`config.mk`:
```
export PLATFORM = asap7
export DESIGN_NAME = clock_monitor
export DESIGN_NICKNAME = d
export VERILOG_FILES = /design/src/rtl/clock_mon_pkg.sv /design/src/rtl/clock_monitor_edge_sync.sv /design/src/rtl/clock_monitor.sv
export SDC_FILE = /design/constraint.sdc
export NUM_CORES = 1
export LEC_CHECK = 0
export ABC_AREA = 1
export BUFFER_PORTS_ARGS = -buffer_cell BUFx2_ASAP7_75t_R
export CAP_MARGIN = 20
export CORE_ASPECT_RATIO = 0.7
export CORE_MARGIN = 0.5
export CORE_UTILIZATION = 45
export CORNER = TC
export DETAILED_ROUTE_END_ITERATION = 8
export MAX_ROUTING_LAYER = M5
export PLACE_DENSITY_LB_ADDON = 0.15
export REMOVE_ABC_BUFFERS = 1
export SLEW_MARGIN = 20
export SYNTH_ARGS = -nofsm -noshare
export SYNTH_HDL_FRONTEND = slang
export SYNTH_SLANG_ARGS = --single-unit
```
`constraint.sdc`:
```
# times in ps, capacitances in fF
create_clock -name clk_12mhz -period 460 [get_ports clk_12mhz]
set_input_delay 23 -clock clk_12mhz [delete_from_list [all_inputs] [get_ports clk_12mhz]]
set_output_delay 23 -clock clk_12mhz [all_outputs]
set_load 2 [all_outputs]
```
`src/rtl/clock_mon_pkg.sv`:
```
// rtl/clock_mon_pkg.sv - shared state enum, default constants and window helper for clock_monitor
package clock_mon_pkg;

   typedef enum logic {
      WAIT_GATE = 1'b0,
      MEASURE   = 1'b1
   } mon_state_e;

   localparam logic [15:0] EXP_COUNT_DEF    = 16'd20000;
   localparam logic [15:0] TOL_DEF          = 16'd16;
   localparam logic [16:0] GATE_TIMEOUT_DEF = 17'd72000;
   localparam logic [3:0]  EDGE_TIMEOUT_DEF = 4'd8;

   // Lower bound clamps at zero so a tolerance wider than the target never wraps.
   function automatic logic in_window(input logic [15:0] cnt,
                                      input logic [15:0] exp_cnt,
                                      input logic [15:0] tol);
      logic [16:0] lo;
      logic [16:0] hi;
      lo = (exp_cnt >= tol) ? ({1'b0, exp_cnt} - {1'b0, tol}) : 17'd0;
      hi = {1'b0, exp_cnt} + {1'b0, tol};
      return ({1'b0, cnt} >= lo) && ({1'b0, cnt} <= hi);
   endfunction

endpackage

```
`src/rtl/clock_monitor_edge_sync.sv`:
```
// rtl/clock_monitor_edge_sync.sv - 2-FF synchronizer plus history FF with rise and any-edge detect
module edge_sync (
   input  logic clk_i,
   input  logic rst_ni,
   input  logic sig_i,
   output logic rise_o,
   output logic edge_o
);

   logic meta_q;
   logic sync_q;
   logic hist_q;

   always_ff @(posedge clk_i or negedge rst_ni) begin
      if (!rst_ni) begin
         meta_q <= 1'b0;
         sync_q <= 1'b0;
         hist_q <= 1'b0;
      end else begin
         meta_q <= sig_i;
         sync_q <= meta_q;
         hist_q <= sync_q;
      end
   end

   assign rise_o = sync_q & ~hist_q;
   assign edge_o = sync_q ^ hist_q;

endmodule

```
`src/rtl/clock_monitor.sv`:
```
// rtl/clock_monitor.sv - counts clk_4mhz edges per clk_5ms half-period, flags lost clocks
// Define CLOCK_MONITOR_STICKY_EN to hold clk4_lost/gate_lost until fault_clr.
module clock_monitor
   import clock_mon_pkg::*;
#(
   parameter logic [15:0] EXP_COUNT    = EXP_COUNT_DEF,
   parameter logic [15:0] TOL          = TOL_DEF,
   parameter logic [16:0] GATE_TIMEOUT = GATE_TIMEOUT_DEF,
   parameter logic [3:0]  EDGE_TIMEOUT = EDGE_TIMEOUT_DEF
) (
   input  logic        clk_12mhz,
   input  logic        reset_n,
   input  logic        clk_4mhz,
   input  logic        clk_5ms,
   input  logic        fault_clr,
   output logic [15:0] meas_count,
   output logic        meas_valid,
   output logic        freq_ok,
   output logic        clk4_lost,
   output logic        gate_lost
);

   mon_state_e  state_q;
   logic [15:0] cnt_q;
   logic [15:0] cnt_inc;
   logic [15:0] meas_count_q;
   logic        meas_valid_q;
   logic        freq_ok_q;
   logic [16:0] gate_wd_q;
   logic [3:0]  edge_wd_q;
   logic        clk4_lost_q;
   logic        clk4_lost_d;
   logic        gate_lost_q;
   logic        gate_lost_d;

   logic        clk4_rise;
   logic        gate_edge;
   logic        gate_to_hit;
   logic        edge_to_hit;
   logic        unused_clk4_edge;
   logic        unused_gate_rise;

   edge_sync u_clk4_sync (
      .clk_i  (clk_12mhz),
      .rst_ni (reset_n),
      .sig_i  (clk_4mhz),
      .rise_o (clk4_rise),
      .edge_o (unused_clk4_edge)
   );

   edge_sync u_gate_sync (
      .clk_i  (clk_12mhz),
      .rst_ni (reset_n),
      .sig_i  (clk_5ms),
      .rise_o (unused_gate_rise),
      .edge_o (gate_edge)
   );

   assign cnt_inc = (clk4_rise && (cnt_q != 16'hFFFF)) ? cnt_q + 16'd1 : cnt_q;

   // Watchdogs park at their limit, so each fires exactly once per outage.
   assign gate_to_hit = !gate_edge && ((gate_wd_q + 17'd1) == GATE_TIMEOUT);
   assign edge_to_hit = (state_q == MEASURE) && !clk4_rise &&
                        ((edge_wd_q + 4'd1) == EDGE_TIMEOUT);

   always_ff @(posedge clk_12mhz or negedge reset_n) begin
      if (!reset_n) begin
         gate_wd_q <= '0;
         edge_wd_q <= '0;
      end else begin
         if (gate_edge) begin
            gate_wd_q <= '0;
         end else if (gate_wd_q != GATE_TIMEOUT) begin
            gate_wd_q <= gate_wd_q + 17'd1;
         end

         if ((state_q != MEASURE) || clk4_rise) begin
            edge_wd_q <= '0;
         end else if (edge_wd_q != EDGE_TIMEOUT) begin
            edge_wd_q <= edge_wd_q + 4'd1;
         end
      end
   end

`ifdef CLOCK_MONITOR_STICKY_EN
   always_comb begin
      clk4_lost_d = clk4_lost_q;
      gate_lost_d = gate_lost_q;
      if (fault_clr) begin
         clk4_lost_d = 1'b0;
         gate_lost_d = 1'b0;
      end
      if (edge_to_hit) clk4_lost_d = 1'b1;
      if (gate_to_hit) gate_lost_d = 1'b1;
   end
`else
   always_comb begin
      clk4_lost_d = clk4_lost_q;
      gate_lost_d = gate_lost_q;
      if (clk4_rise) clk4_lost_d = 1'b0;
      if (gate_edge) gate_lost_d = 1'b0;
      if (edge_to_hit) clk4_lost_d = 1'b1;
      if (gate_to_hit) gate_lost_d = 1'b1;
   end

   logic unused_fault_clr;
   assign unused_fault_clr = fault_clr;
`endif

   always_ff @(posedge clk_12mhz or negedge reset_n) begin
      if (!reset_n) begin
         clk4_lost_q <= 1'b0;
         gate_lost_q <= 1'b0;
      end else begin
         clk4_lost_q <= clk4_lost_d;
         gate_lost_q <= gate_lost_d;
      end
   end

   always_ff @(posedge clk_12mhz or negedge reset_n) begin
      if (!reset_n) begin
         state_q      <= WAIT_GATE;
         cnt_q        <= '0;
         meas_count_q <= '0;
         meas_valid_q <= 1'b0;
         freq_ok_q    <= 1'b0;
      end else begin
         meas_valid_q <= 1'b0;
         case (state_q)
            WAIT_GATE: begin
               cnt_q <= '0;
               if (gate_edge) begin
                  state_q <= MEASURE;
               end
            end
            MEASURE: begin
               if (gate_to_hit) begin
                  state_q <= WAIT_GATE;
                  cnt_q   <= '0;
               end else if (gate_edge) begin
                  // cnt_inc folds in a clk_4mhz edge landing on the gate edge itself.
                  meas_count_q <= cnt_inc;
                  meas_valid_q <= 1'b1;
                  freq_ok_q    <= in_window(cnt_inc, EXP_COUNT, TOL);
                  cnt_q        <= '0;
               end else begin
                  cnt_q <= cnt_inc;
               end
            end
            default: begin
               state_q <= WAIT_GATE;
               cnt_q   <= '0;
            end
         endcase
         if (gate_to_hit || edge_to_hit) begin
            freq_ok_q <= 1'b0;
         end
      end
   end

   assign meas_count = meas_count_q;
   assign meas_valid = meas_valid_q;
   assign freq_ok    = freq_ok_q;
   assign clk4_lost  = clk4_lost_q;
   assign gate_lost  = gate_lost_q;

endmodule

```
# After elaboration in Yosys (flattened, before gate mapping)
# Cells that the tools add are included.
dict set report totals {
  regBits 64
  inputBits 5
  word_cells 69
}
dict set report classes {
  addsub 3
  magnitude_cmp 2
  n_eq_ne 6
  muxes 21
  bitwise 5
  reduce_logical 17
}
# operator n
set op_table {}
lappend op_table {{16-bit 2-to-1 mux} 3}
lappend op_table {{17-bit 2-to-1 mux} 2}
lappend op_table {{16-bit one-hot mux with 2 select lines} 1}
lappend op_table {{17-bit by 1-bit adder with 17-bit output (second input constant)} 1}
lappend op_table {{17-bit == test (second input constant)} 1}
lappend op_table {{17-bit != test (second input constant)} 1}
lappend op_table {{16-bit by 1-bit adder with 16-bit output (second input constant)} 1}
lappend op_table {{16-bit by 15-bit greater-or-equal comparator with 1-bit output (second input constant)} 1}
lappend op_table {{16-bit by 15-bit <= comparator with 1-bit output (second input constant)} 1}
lappend op_table {{16-bit != test (second input constant)} 1}
lappend op_table {{1-bit 2-to-1 mux} 12}
lappend op_table {{2-bit nonzero test} 6}
lappend op_table {{4-bit 2-to-1 mux} 2}
lappend op_table {{3-bit AND reduction} 2}
lappend op_table {{1-bit logical AND} 5}
lappend op_table {{4-bit by 1-bit adder with 4-bit output (second input constant)} 1}
lappend op_table {{4-bit == test (second input constant)} 1}
lappend op_table {{4-bit != test (second input constant)} 1}
lappend op_table {{1-bit inverter} 3}
lappend op_table {{1-bit zero test} 2}
lappend op_table {{1-bit logical OR} 2}
lappend op_table {{2-bit by 1-bit != test with 1-bit output (second input constant)} 1}
lappend op_table {{1-bit one-hot mux with 2 select lines} 1}
lappend op_table {{1-bit bitwise AND} 1}
lappend op_table {{1-bit XOR} 1}

# Longest topological paths before layout
# Gate-level depths: netlist of the first run.
dict set report depth {
  depth_word 10
  mapped_depth 14
  ltp_nobuf 12
}

# By module
# Synthesis of the first run repeated with hierarchy kept, for this count alone.
dict set report hier_totals {
  hier_cells 370
  hier_area_um2 54.865
}
# module n_inst cells_per_inst area_per_inst_um2 seq_area_each_um2
set by_module_without_submodules {}
lappend by_module_without_submodules {clock_monitor 1 354 51.599 21.987}
lappend by_module_without_submodules {edge_sync 2 8 1.633 1.137}

# Least setup slack after synthesis of the first run
# Ideal clock, no wire load.
dict set report synth_path {
  path_kind {register -> register}
  startpoint {register gate_wd_q[4]}
  endpoint {register cnt_q[10]}
  arrival_time_ps 339.9
  required_ps 432.0
  slack_ps 92.1
  path_stages_with_launch 14
  n_path_buf 2
  period_less_slack_ps 367.9
  cell_sequence {DFFASRHQNx1 -> NOR2x1 -> NAND2x1 -> NOR2x1 -> NAND2x2 -> NOR2x2 -> XOR2x2 -> NAND2x1 -> NOR2x1 -> NAND2x2 -> OAI21x1 -> BUFx6f -> BUFx16f -> NOR3x2}
}
dict set report synth_between {
  elab_chain_len 5
}
# element line
set synth_lines {}
lappend synth_lines {{start, declared} clock_monitor.sv:29} ;# logic [16:0] gate_wd_q;
lappend synth_lines {{start signal, assigned} clock_monitor.sv:74} ;# gate_wd_q <= gate_wd_q + 17'd1;
lappend synth_lines {{17-bit by 1-bit adder with 17-bit output} clock_monitor.sv:62} ;# assign gate_to_hit = !gate_edge && ((gate_wd_q + 17'd1) == GATE_TIMEOUT);
lappend synth_lines {{17-bit == test} clock_monitor.sv:62}
lappend synth_lines {{1-bit logical AND} clock_monitor.sv:62}
lappend synth_lines {{16-bit 2-to-1 mux} clock_monitor.sv:137} ;# if (gate_to_hit) begin
lappend synth_lines {{16-bit one-hot mux with 2 select lines} clock_monitor.sv:129} ;# case (state_q)
lappend synth_lines {{end signal, assigned} clock_monitor.sv:147} ;# cnt_q <= cnt_inc;
lappend synth_lines {{end, declared} clock_monitor.sv:24} ;# logic [15:0] cnt_q;
# No other way between the ends.
# A chain may end at the register's enable or synchronous reset.

# Worst setup path in the final report of the first run
dict set report layout_path {
  startpoint {register gate_wd_q[0]}
  endpoint {register cnt_q[1]}
}
# Same word-level chain as after synthesis.

==> results.yml, run 1 <==
sta:
  hold_viol: 0
  fmax_ghz: 2.434
  rsz0062_at_grt: "no"
  fin_crit_ps: 410.9
  finalCritPeriodShare: 0.8932
  whs_ps: 3.371
  timing.slew.headroom: 0.4459
  tns_ps: 0
  worst_slew_pin_slew_ps: 177.3
  finalSetupViolCount: 0
  slew_violations: 0
  skew_ps: 3.866
layout:
  layoutNonFillerInstCount: 543
  num-fill-cells: 646
  layout-drive-gt1-share: 0.2096
  fin_area_um2: 62.33
  antenna_cells: 0
  layout_common_cells: "64 x INVx1, 64 x DFFASRHQNx1, 64 x TIEHIx1, 60 x NOR2x1, 37 x NAND2x1"
  fin_nets: 477
  syn2layout_area_growth_pct: 14.15
die:
  die_h_um: 10.22
  fp.dieW_um: 14.17
  boundaryPins: 25
  dieArea_um2: 144.7
  start_util: 0.4670
  core-area_um2: 116.9
  rows: 33
global_route:
  grt_usage: 0.1064
  globalRouteOverflowTotal: 0
  grt_pass1_vias: 3050
  grt_first_pass_wirelength_mm: 1.443
  grt_start_max_net_pins: 40
synth:
  synth_cells: 374
  synth.largest_area_cell: "DFFASRHQNx1"
  ys_warn_count: 1
  ys_types: 34
  syn_area_per_cell_um2: 0.1460
  synth_ff_type: "DFFASRHQNx1"
  yosysSeqAreaShare: 0.4443
  synth.top_cell.area_share: 0.4443
  synth-seq-cells: 64
  synthArstFlopShare: 1.000
  yosys-top-cells-area: "DFFASRHQNx1 44%, NOR2x1 9.6%, NAND2x1 5.9%"
  syn-cell-area_um2: 54.60
run:
  drv_cap: 0
routing:
  vias: 3254
  firstDrtPassIters: 2
  routed_wl_um: 862
  ant_nets: 0
  wire_per_inst_um: 1.587
  dr.first_iter.drc_count: 85
  viasPerCell: 5.993
  drc: 0
pwr:
  sequentialPowerShare: 0.409
  p_int_uw: 191.7
  netSwitchingPower_uw: 106.3
  pwr-share-comb: 0.199
  cellLeakagePower_nw: 41.43
  peakVddDrop_mv: 1.516
  p_per_area_nw_per_um2: 4781
  p_clk_frac: 0.392
  swShare: 0.3567
  p_total_uw: 298.0
place:
  portBuffers: 23
  dpl_cell_area_um2: 60.16
  place_inst: 520
  post-dp-hpwl_um: 624.7
  gp_congestion: 0.5754
worst_setup_path:
  cp-endpoint: "cnt_q[1]$_DFF_PN0_"
  crit_fanout: 17
  endpoint_kind: "flip-flop"
  startpoint_type: "flip-flop"
  crit-reg2reg-capture: "cnt_q[1]$_DFF_PN0_"
  r2r_start: "gate_wd_q[0]$_DFFE_PN0P_"
  criticalPathCategory: "flip-flop to flip-flop"
  rr_worst_depth: 10
  startpoint: "gate_wd_q[0]$_DFFE_PN0P_"
  rrSetupSlack_ps: 49
  required_ps: 512
  worstPathArrival_ps: 463
clock_tree:
  path_clk_slew_ps: 21
  cts_root_buffer: "BUFx4"
  cts_made_buffers: 9
  cts_max_level: 3
  clk_latency_ps: 61
  cts_tree: "done"
  cts_resized: 0
  clock_path_buffers: 2
  cts_sinks: 64
worst_hold_path:
  hold_class: "input port to async pin"
status:
  outcome: "completed"
## cell usage after synthesis (2+ instances only)
library cell / number
AND2x2: 12
AND3x1: 10
AND4x1: 2
AND5x1: 3
AO21x1: 23
AOI211x1: 2
AOI21x1: 10
BUFx2: 4
BUFx3: 2
BUFx6f: 3
DFFASRHQNx1: 64
INVx1: 65
INVx2: 2
NAND2x1: 37
NAND2x2: 3
NAND3x1: 8
NOR2x1: 60
NOR2x2: 3
NOR3x1: 11
NOR3x2: 9
OA21x2: 3
OAI21x1: 15
XNOR2x2: 4
XOR2x2: 9
## flip-flops by register name, summed over array words and instances (netlist names), 4 cells and up
name and flops:
meas_count 16, edge_wd_q 4, cnt_q 16, gate_wd_q 17
## worst min path at each step
| stage | startpoint | to | slack [ps] | cells after the start |
|---|---|---|---|---|
| 2_1_floorplan | reset_n | clk4_lost$_DFFE_PN0P_ | 2 | 0 |
| 3_3_place_gp | clk_4mhz | u_clk4_sync.meta_q$_DFF_PN0_ | 28 | 1 |
| 5_1_grt | reset_n | meas_count[5]$_DFFE_PN0P_ | 7 | 2 |
| 3_5_place_dp | clk_4mhz | u_clk4_sync.meta_q$_DFF_PN0_ | 28 | 1 |
| 4_1_cts | reset_n | meas_count[5]$_DFFE_PN0P_ | 7 | 2 |
| 6_report | reset_n | meas_count[6]$_DFFE_PN0P_ | 3 | 2 |
## cell type report
type,count,area [µm²],area share
sequential,64,24.26,0.3892
multi-input combinational,232,26.11,0.4189
clock buffer,14,1.516,0.02433
timing repair buffer,34,2.595,0.04164
clock inverter,2,0.1458,0.002339
inverter,67,2.974,0.04772
tie,64,2.799,0.04491
tap,66,1.925,0.03088
## what timing repair did
action,4_1_cts,5_1_grt
setup buffers,0,0
hold buffers,7,0
hold endpoints to repair,40,0
## power groups by stage
stage	Sequential, mW	Combinational, mW	Clock, mW
floorplan	0.124	0.0449	0
global placement	0.125	0.0582	0
detailed placement	0.125	0.0586	0
CTS	0.122	0.0598	0.120
global route	0.123	0.0634	0.124
finish	0.122	0.0592	0.117
## stage by stage
| stage | utilization | setup slack (ps) |
|---|---|---|
| after floorplan | - | -25.23 |
| after global placement | 0.5145 | 53.29 |
| after detailed placement | 0.5145 | 44.69 |
| after CTS | 0.5331 | 49.21 |
| after global routing | 0.5331 | 28.87 |
| final | 0.5331 | 49.14 |
## layer usage
layer / global-route usage / routed length (µm)
M2: 0.2171 / 415
M3: 0.1427 / 373
M4: 0.02677 / 59
M5: 0.01809 / 14
M6: - / 0
M7: - / 0
## critical path: stages (launching register included)
cell         delay, ps
DFFASRHQNx1         80
NOR2x2              24
AND3x1              61
AND3x1              64
XOR2x1              38
NAND2x1             14
NOR2x1              17
NAND2x2             13
OAI21x1             16
BUFx6f              41
NOR3x1              21
## kinds of logic (layout without fill, tap and decap cells)
kind of cell              count (synthesis)  after routing  share of synthesized area
other                                     1             64                  0.0008011
DFF                                      64             64                     0.4443
AOI/OAI and AO/OA                        54             54                     0.1049
and+or+nand+nor                         164            164                     0.3319
buffers and inverters                    77            117                    0.07664
xor gates and xnor gates                 14             14                    0.04139
Power figures use the tool's default switching activity.
==> run 2: changes to the inputs <==
--- a/config.mk
+++ b/config.mk
@@ -15,6 +15,7 @@
 export DETAILED_ROUTE_END_ITERATION = 8
 export MAX_ROUTING_LAYER = M5
 export PLACE_DENSITY_LB_ADDON = 0.15
+export RECOVER_POWER = 50
 export REMOVE_ABC_BUFFERS = 1
 export SLEW_MARGIN = 20
 export SYNTH_ARGS = -nofsm -noshare
==> run 2 against run 1 <==
  * Clock skew unchanged
  * Combinational power barely moved
  * Utilization about the same
  * Non-clock buffer count is the same
  * Wire length did not move
  * Fmax unchanged
  * Worst setup slack unchanged
  * Cell count unchanged
  * Critical path depth is the same
==> results.yml, run 2 (synthesis results as in run 1) <==
place:
  post-dp-hpwl_um: 624.7
  portBuffers: 23
  place_inst: 520
  dpl_cell_area_um2: 60.16
  gp_congestion: 0.5754
sta:
  finalCritPeriodShare: 0.8932
  rsz0062_at_grt: "no"
  timing.slew.headroom: 0.4472
  hold_viol: 0
  tns_ps: 0
  skew_ps: 3.866
  fmax_ghz: 2.434
  fin_crit_ps: 410.9
  worst_slew_pin_slew_ps: 176.9
  finalSetupViolCount: 0
  slew_violations: 0
routing:
  dr.first_iter.drc_count: 85
  wire_per_inst_um: 1.587
  routed_wl_um: 862
  viasPerCell: 5.993
  drc: 0
  vias: 3254
  firstDrtPassIters: 2
  ant_nets: 0
die:
  dieArea_um2: 144.7
  rows: 33
  die_h_um: 10.22
  start_util: 0.4670
  fp.dieW_um: 14.17
  core-area_um2: 116.9
  boundaryPins: 25
global_route:
  grt_start_max_net_pins: 40
  grt_usage: 0.1064
  globalRouteOverflowTotal: 0
  grt_pass1_vias: 3050
  grt_first_pass_wirelength_mm: 1.443
worst_setup_path:
  criticalPathCategory: "flip-flop to flip-flop"
  startpoint_type: "flip-flop"
  endpoint_kind: "flip-flop"
  crit_fanout: 17
  worstPathArrival_ps: 463
  required_ps: 512
clock_tree:
  cts_max_level: 3
  cts_made_buffers: 9
  cts_sinks: 64
  post-cts-setup-buffers: 0
  cts_root_buffer: "BUFx4"
  clk_latency_ps: 61
  clock_path_buffers: 2
  path_clk_slew_ps: 21
  cts_resized: 0
  ctsHoldBuffers: 7
  cts_tree: "done"
layout:
  layout_common_cells: "64 x INVx1, 64 x DFFASRHQNx1, 64 x TIEHIx1, 60 x NOR2x1, 37 x NAND2x1"
  syn2layout_area_growth_pct: 14.13
  antenna_cells: 0
  layoutNonFillerInstCount: 543
  regMostFlops: "gate_wd_q"
  largest_register_ffs: 17
  fin_area_um2: 62.31
  num-fill-cells: 647
  fin_nets: 477
  layout-drive-gt1-share: 0.2096
pwr:
  p_per_area_nw_per_um2: 4781
  peakVddDrop_mv: 1.516
  cellLeakagePower_nw: 41.39
status:
  outcome: "completed"
worst_hold_path:
  hold_class: "input port to async pin"
run:
  drv_cap: 0
## run 2: final cells by class
cell class | instances | area [µm²] | share of cell area
sequential | 64 | 24.26 | 0.3893
tie | 64 | 2.799 | 0.04492
clock buffer | 14 | 1.516 | 0.02433
inverter | 67 | 2.974 | 0.04773
timing repair buffer | 34 | 2.581 | 0.04141
multi-input combinational | 232 | 26.11 | 0.4190
tap | 66 | 1.925 | 0.03088
clock inverter | 2 | 0.1458 | 0.002340
## run 2: power breakdown
| part | switching (mW) | internal [mW] |
|---|---|---|
| clock | 0.0574 | 0.0594 |
| combinational | 0.0410 | 0.0181 |
| sequential | 0.00782 | 0.114 |
## run 2: path summary, 6_finish.rpt
kind | startpoint | end | slack (ps) | cells after the start
setup / recovery | gate_wd_q[0]$_DFFE_PN0P_ | cnt_q[1]$_DFF_PN0_ | 49 | 10
max in group asynchronous | reset_n | meas_count[8]$_DFFE_PN0P_ | 327 | 3
hold / removal | reset_n | meas_count[6]$_DFFE_PN0P_ | 3 | 2
min in group clk_12mhz | clk_5ms | u_gate_sync.meta_q$_DFF_PN0_ | 13 | 4
setup reg to reg | gate_wd_q[0]$_DFFE_PN0P_ | cnt_q[1]$_DFF_PN0_ | 49 | 10
hold reg to reg | u_clk4_sync.meta_q$_DFF_PN0_ | u_clk4_sync.sync_q$_DFF_PN0_ | 47 | 1
## run 2: through the flow
step	util	hold slack (ps)	setup WS, ps	power (mW)
final	0.5330	3.270	49.14	0.2979
after global routing	0.5330	6.513	28.87	0.3100
after CTS	0.5331	6.587	49.21	0.3016
after detailed placement	0.5145	28.47	44.69	0.1839
after global placement	0.5145	28.35	53.29	0.1832
after floorplan	-	1.837	-25.23	0.1691
## run 2: worst max-delay path, stage by stage, from the launching register on
cell,delay [ps]
DFFASRHQNx1,80
NOR2x2,24
AND3x1,61
AND3x1,64
XOR2x1,38
NAND2x1,14
NOR2x1,17
NAND2x2,13
OAI21x1,16
BUFx6f,41
NOR3x1,21
## run 2: metal layers
metal,vias to the layer above,wire (µm),track usage
M1,1282,-,-
M2,1838,415,0.2171
M3,114,373,0.1427
M4,20,59,0.02677
M5,0,14,0.01809
M6,0,0,-
M7,-,0,-
==> run 3: changes to the inputs <==
--- a/config.mk
+++ b/config.mk
@@ -6,13 +6,13 @@
 export NUM_CORES = 1
 export LEC_CHECK = 0
 export ABC_AREA = 1
-export BUFFER_PORTS_ARGS = -buffer_cell BUFx2_ASAP7_75t_R
 export CAP_MARGIN = 20
 export CORE_ASPECT_RATIO = 0.7
 export CORE_MARGIN = 0.5
 export CORE_UTILIZATION = 45
 export CORNER = TC
 export DETAILED_ROUTE_END_ITERATION = 8
+export DONT_BUFFER_PORTS = 1
 export MAX_ROUTING_LAYER = M5
 export PLACE_DENSITY_LB_ADDON = 0.15
 export RECOVER_POWER = 50
==> run 3 against run 2 <==
  * Total power fell by 0.56%
  * Highest routed layer unchanged
  * Critical path type unchanged
  * Global-route usage fell by 0.30 points
  * Fmax fell by 1.2%
  * Critical endpoint is now freq_ok$_DFFE_PN0P_
  * Sequential power barely moved
==> results.yml, run 3 (synthesis results as in run 1) <==
clock_tree:
  cts_root_buffer: "BUFx4"
  cts_made_buffers: 9
  cts_max_level: 3
  cts_sinks: 64
  ctsHoldBuffers: 11
  clk_latency_ps: 61
  cts_tree: "done"
  post-cts-setup-buffers: 0
  clock_path_buffers: 2
  path_clk_slew_ps: 21
worst_setup_path:
  endpoint_kind: "flip-flop"
  cp_slowest_cell: "AOI21x1"
  crit_fanout: 15
  cpMostUsedCell: "NAND2x1"
  rrSetupSlack_ps: 44
  startpoint_type: "flip-flop"
  criticalPathCategory: "flip-flop to flip-flop"
  r2r_start: "cnt_q[0]$_DFF_PN0_"
  startpoint: "cnt_q[0]$_DFF_PN0_"
  cp_cell_sequence: "NOR2x1 > NAND2x1 > NOR2x1 > AOI21x1 > NAND2x1 > OAI21x1 > NAND2x1 > NAND2x1 > NOR2x1 > NAND3x1 > AOI21x1"
  worstPathArrival_ps: 471
  required_ps: 515
  slowest_delay_ps: 78
sta:
  fmax_ghz: 2.404
  fin_crit_ps: 416.0
  hold_viol: 0
  finalCritPeriodShare: 0.9044
  worst_slew_pin_slew_ps: 284.0
  whs_ps: 11.43
  rsz0062_at_grt: "no"
  slew_violations: 0
  skew_ps: 3.764
  timing.slew.headroom: 0.1125
  finalSetupViolCount: 0
layout:
  layoutNonFillerInstCount: 521
  syn2layout_area_growth_pct: 11.46
  largest_register_ffs: 17
  fin_nets: 457
  layout_common_cells: "64 x INVx1, 64 x DFFASRHQNx1, 64 x TIEHIx1, 60 x NOR2x1, 37 x NAND2x1"
  antenna_cells: 0
  regMostFlops: "gate_wd_q"
  layout-drive-gt1-share: 0.1714
routing:
  routed_wl_um: 850
  viasPerCell: 6.060
  wl_m4_um: 60
  m2_length_um: 411
  wl_m3_um: 364
  ant_nets: 0
  wire_per_inst_um: 1.631
  drc: 0
  firstDrtPassIters: 2
  dr.first_iter.drc_count: 52
  vias: 3157
die:
  die_h_um: 10.22
  fp.dieW_um: 14.17
  core-area_um2: 116.9
  rows: 33
  boundaryPins: 25
  start_util: 0.4670
  dieArea_um2: 144.7
status:
  outcome: "completed"
run:
  drv_cap: 0
place:
  place_inst: 496
  portBuffers: 0
  gp_congestion: 0.5646
  post-dp-hpwl_um: 610.1
worst_hold_path:
  worstHoldStart: "clk_5ms"
  hold_class: "input port to flip-flop"
global_route:
  grt_pass1_vias: 2828
  grt_first_pass_wirelength_mm: 1.399
  grt_usage: 0.1035
  grt_start_max_net_pins: 65
  globalRouteOverflowTotal: 0
pwr:
  cellLeakagePower_nw: 39.04
  peakVddDrop_mv: 1.430
  p_per_area_nw_per_um2: 4868
-- run 3: cell count changes in the layout (fill, tap and decap cells not counted), sizes merged --
cell,delta
BUF,-22
-- run 3: worst max-delay path: cells and delay by family (launching register included) --
kind	cells	cell delay (ps)
and+or+nand+nor	8	221
AOI/OAI and AO/OA	3	111
DFF	1	72
-- run 3: through the flow --
stage	TNS [ps]	util	power, mW	setup slack [ps]	area, µm²
4_1_cts	0	0.5220	0.3000	46.75	61.03
2_1_floorplan	-389.2	-	0.1691	-25.23	56.13
3_5_place_dp	0	0.4994	0.1766	49.42	58.39
3_3_place_gp	0	0.4994	0.1763	52.97	58.39
5_1_grt	0	0.5205	0.3079	25.51	60.86
6_report	0	0.5205	0.2963	43.98	60.86
-- run 3: power breakdown --
| group | total [mW] | internal (mW) | switching, mW | leakage [nW] |
|---|---|---|---|---|
| sequential | 0.122 | 0.114 | 0.00771 | 9.51 |
| combinational | 0.0558 | 0.0157 | 0.0401 | 27.5 |
| clock | 0.119 | 0.0605 | 0.0580 | 2.04 |
-- run 3: path summary, 6_finish.rpt --
| check | to | cells past startpoint |
|---|---|---|
| max | freq_ok$_DFFE_PN0P_ | 11 |
| min | u_gate_sync.meta_q$_DFF_PN0_ | 4 |
| min reg2reg | u_gate_sync.sync_q$_DFF_PN0_ | 1 |
| max reg2reg | freq_ok$_DFFE_PN0P_ | 11 |
| max in group asynchronous | edge_wd_q[3]$_DFFE_PN0P_ | 3 |
| min in group asynchronous | meas_count[6]$_DFFE_PN0P_ | 3 |
-- run 3: final cells by class --
type                       instances  area [µm²]
fill                             643       56.06
multi-input combinational        232       26.11
sequential                        64       24.26
inverter                          67       2.974
tie                               64       2.799
tap                               66       1.925
clock buffer                      12       1.473
timing repair buffer              14       1.152
clock inverter                     2      0.1604
-- run 3: metal layers --
metal	track usage	share of wire
M2	0.2172	0.48
M3	0.1320	0.43
M6	-	0
M4	0.02705	0.071
M5	0.01809	0.015
M7	-	0
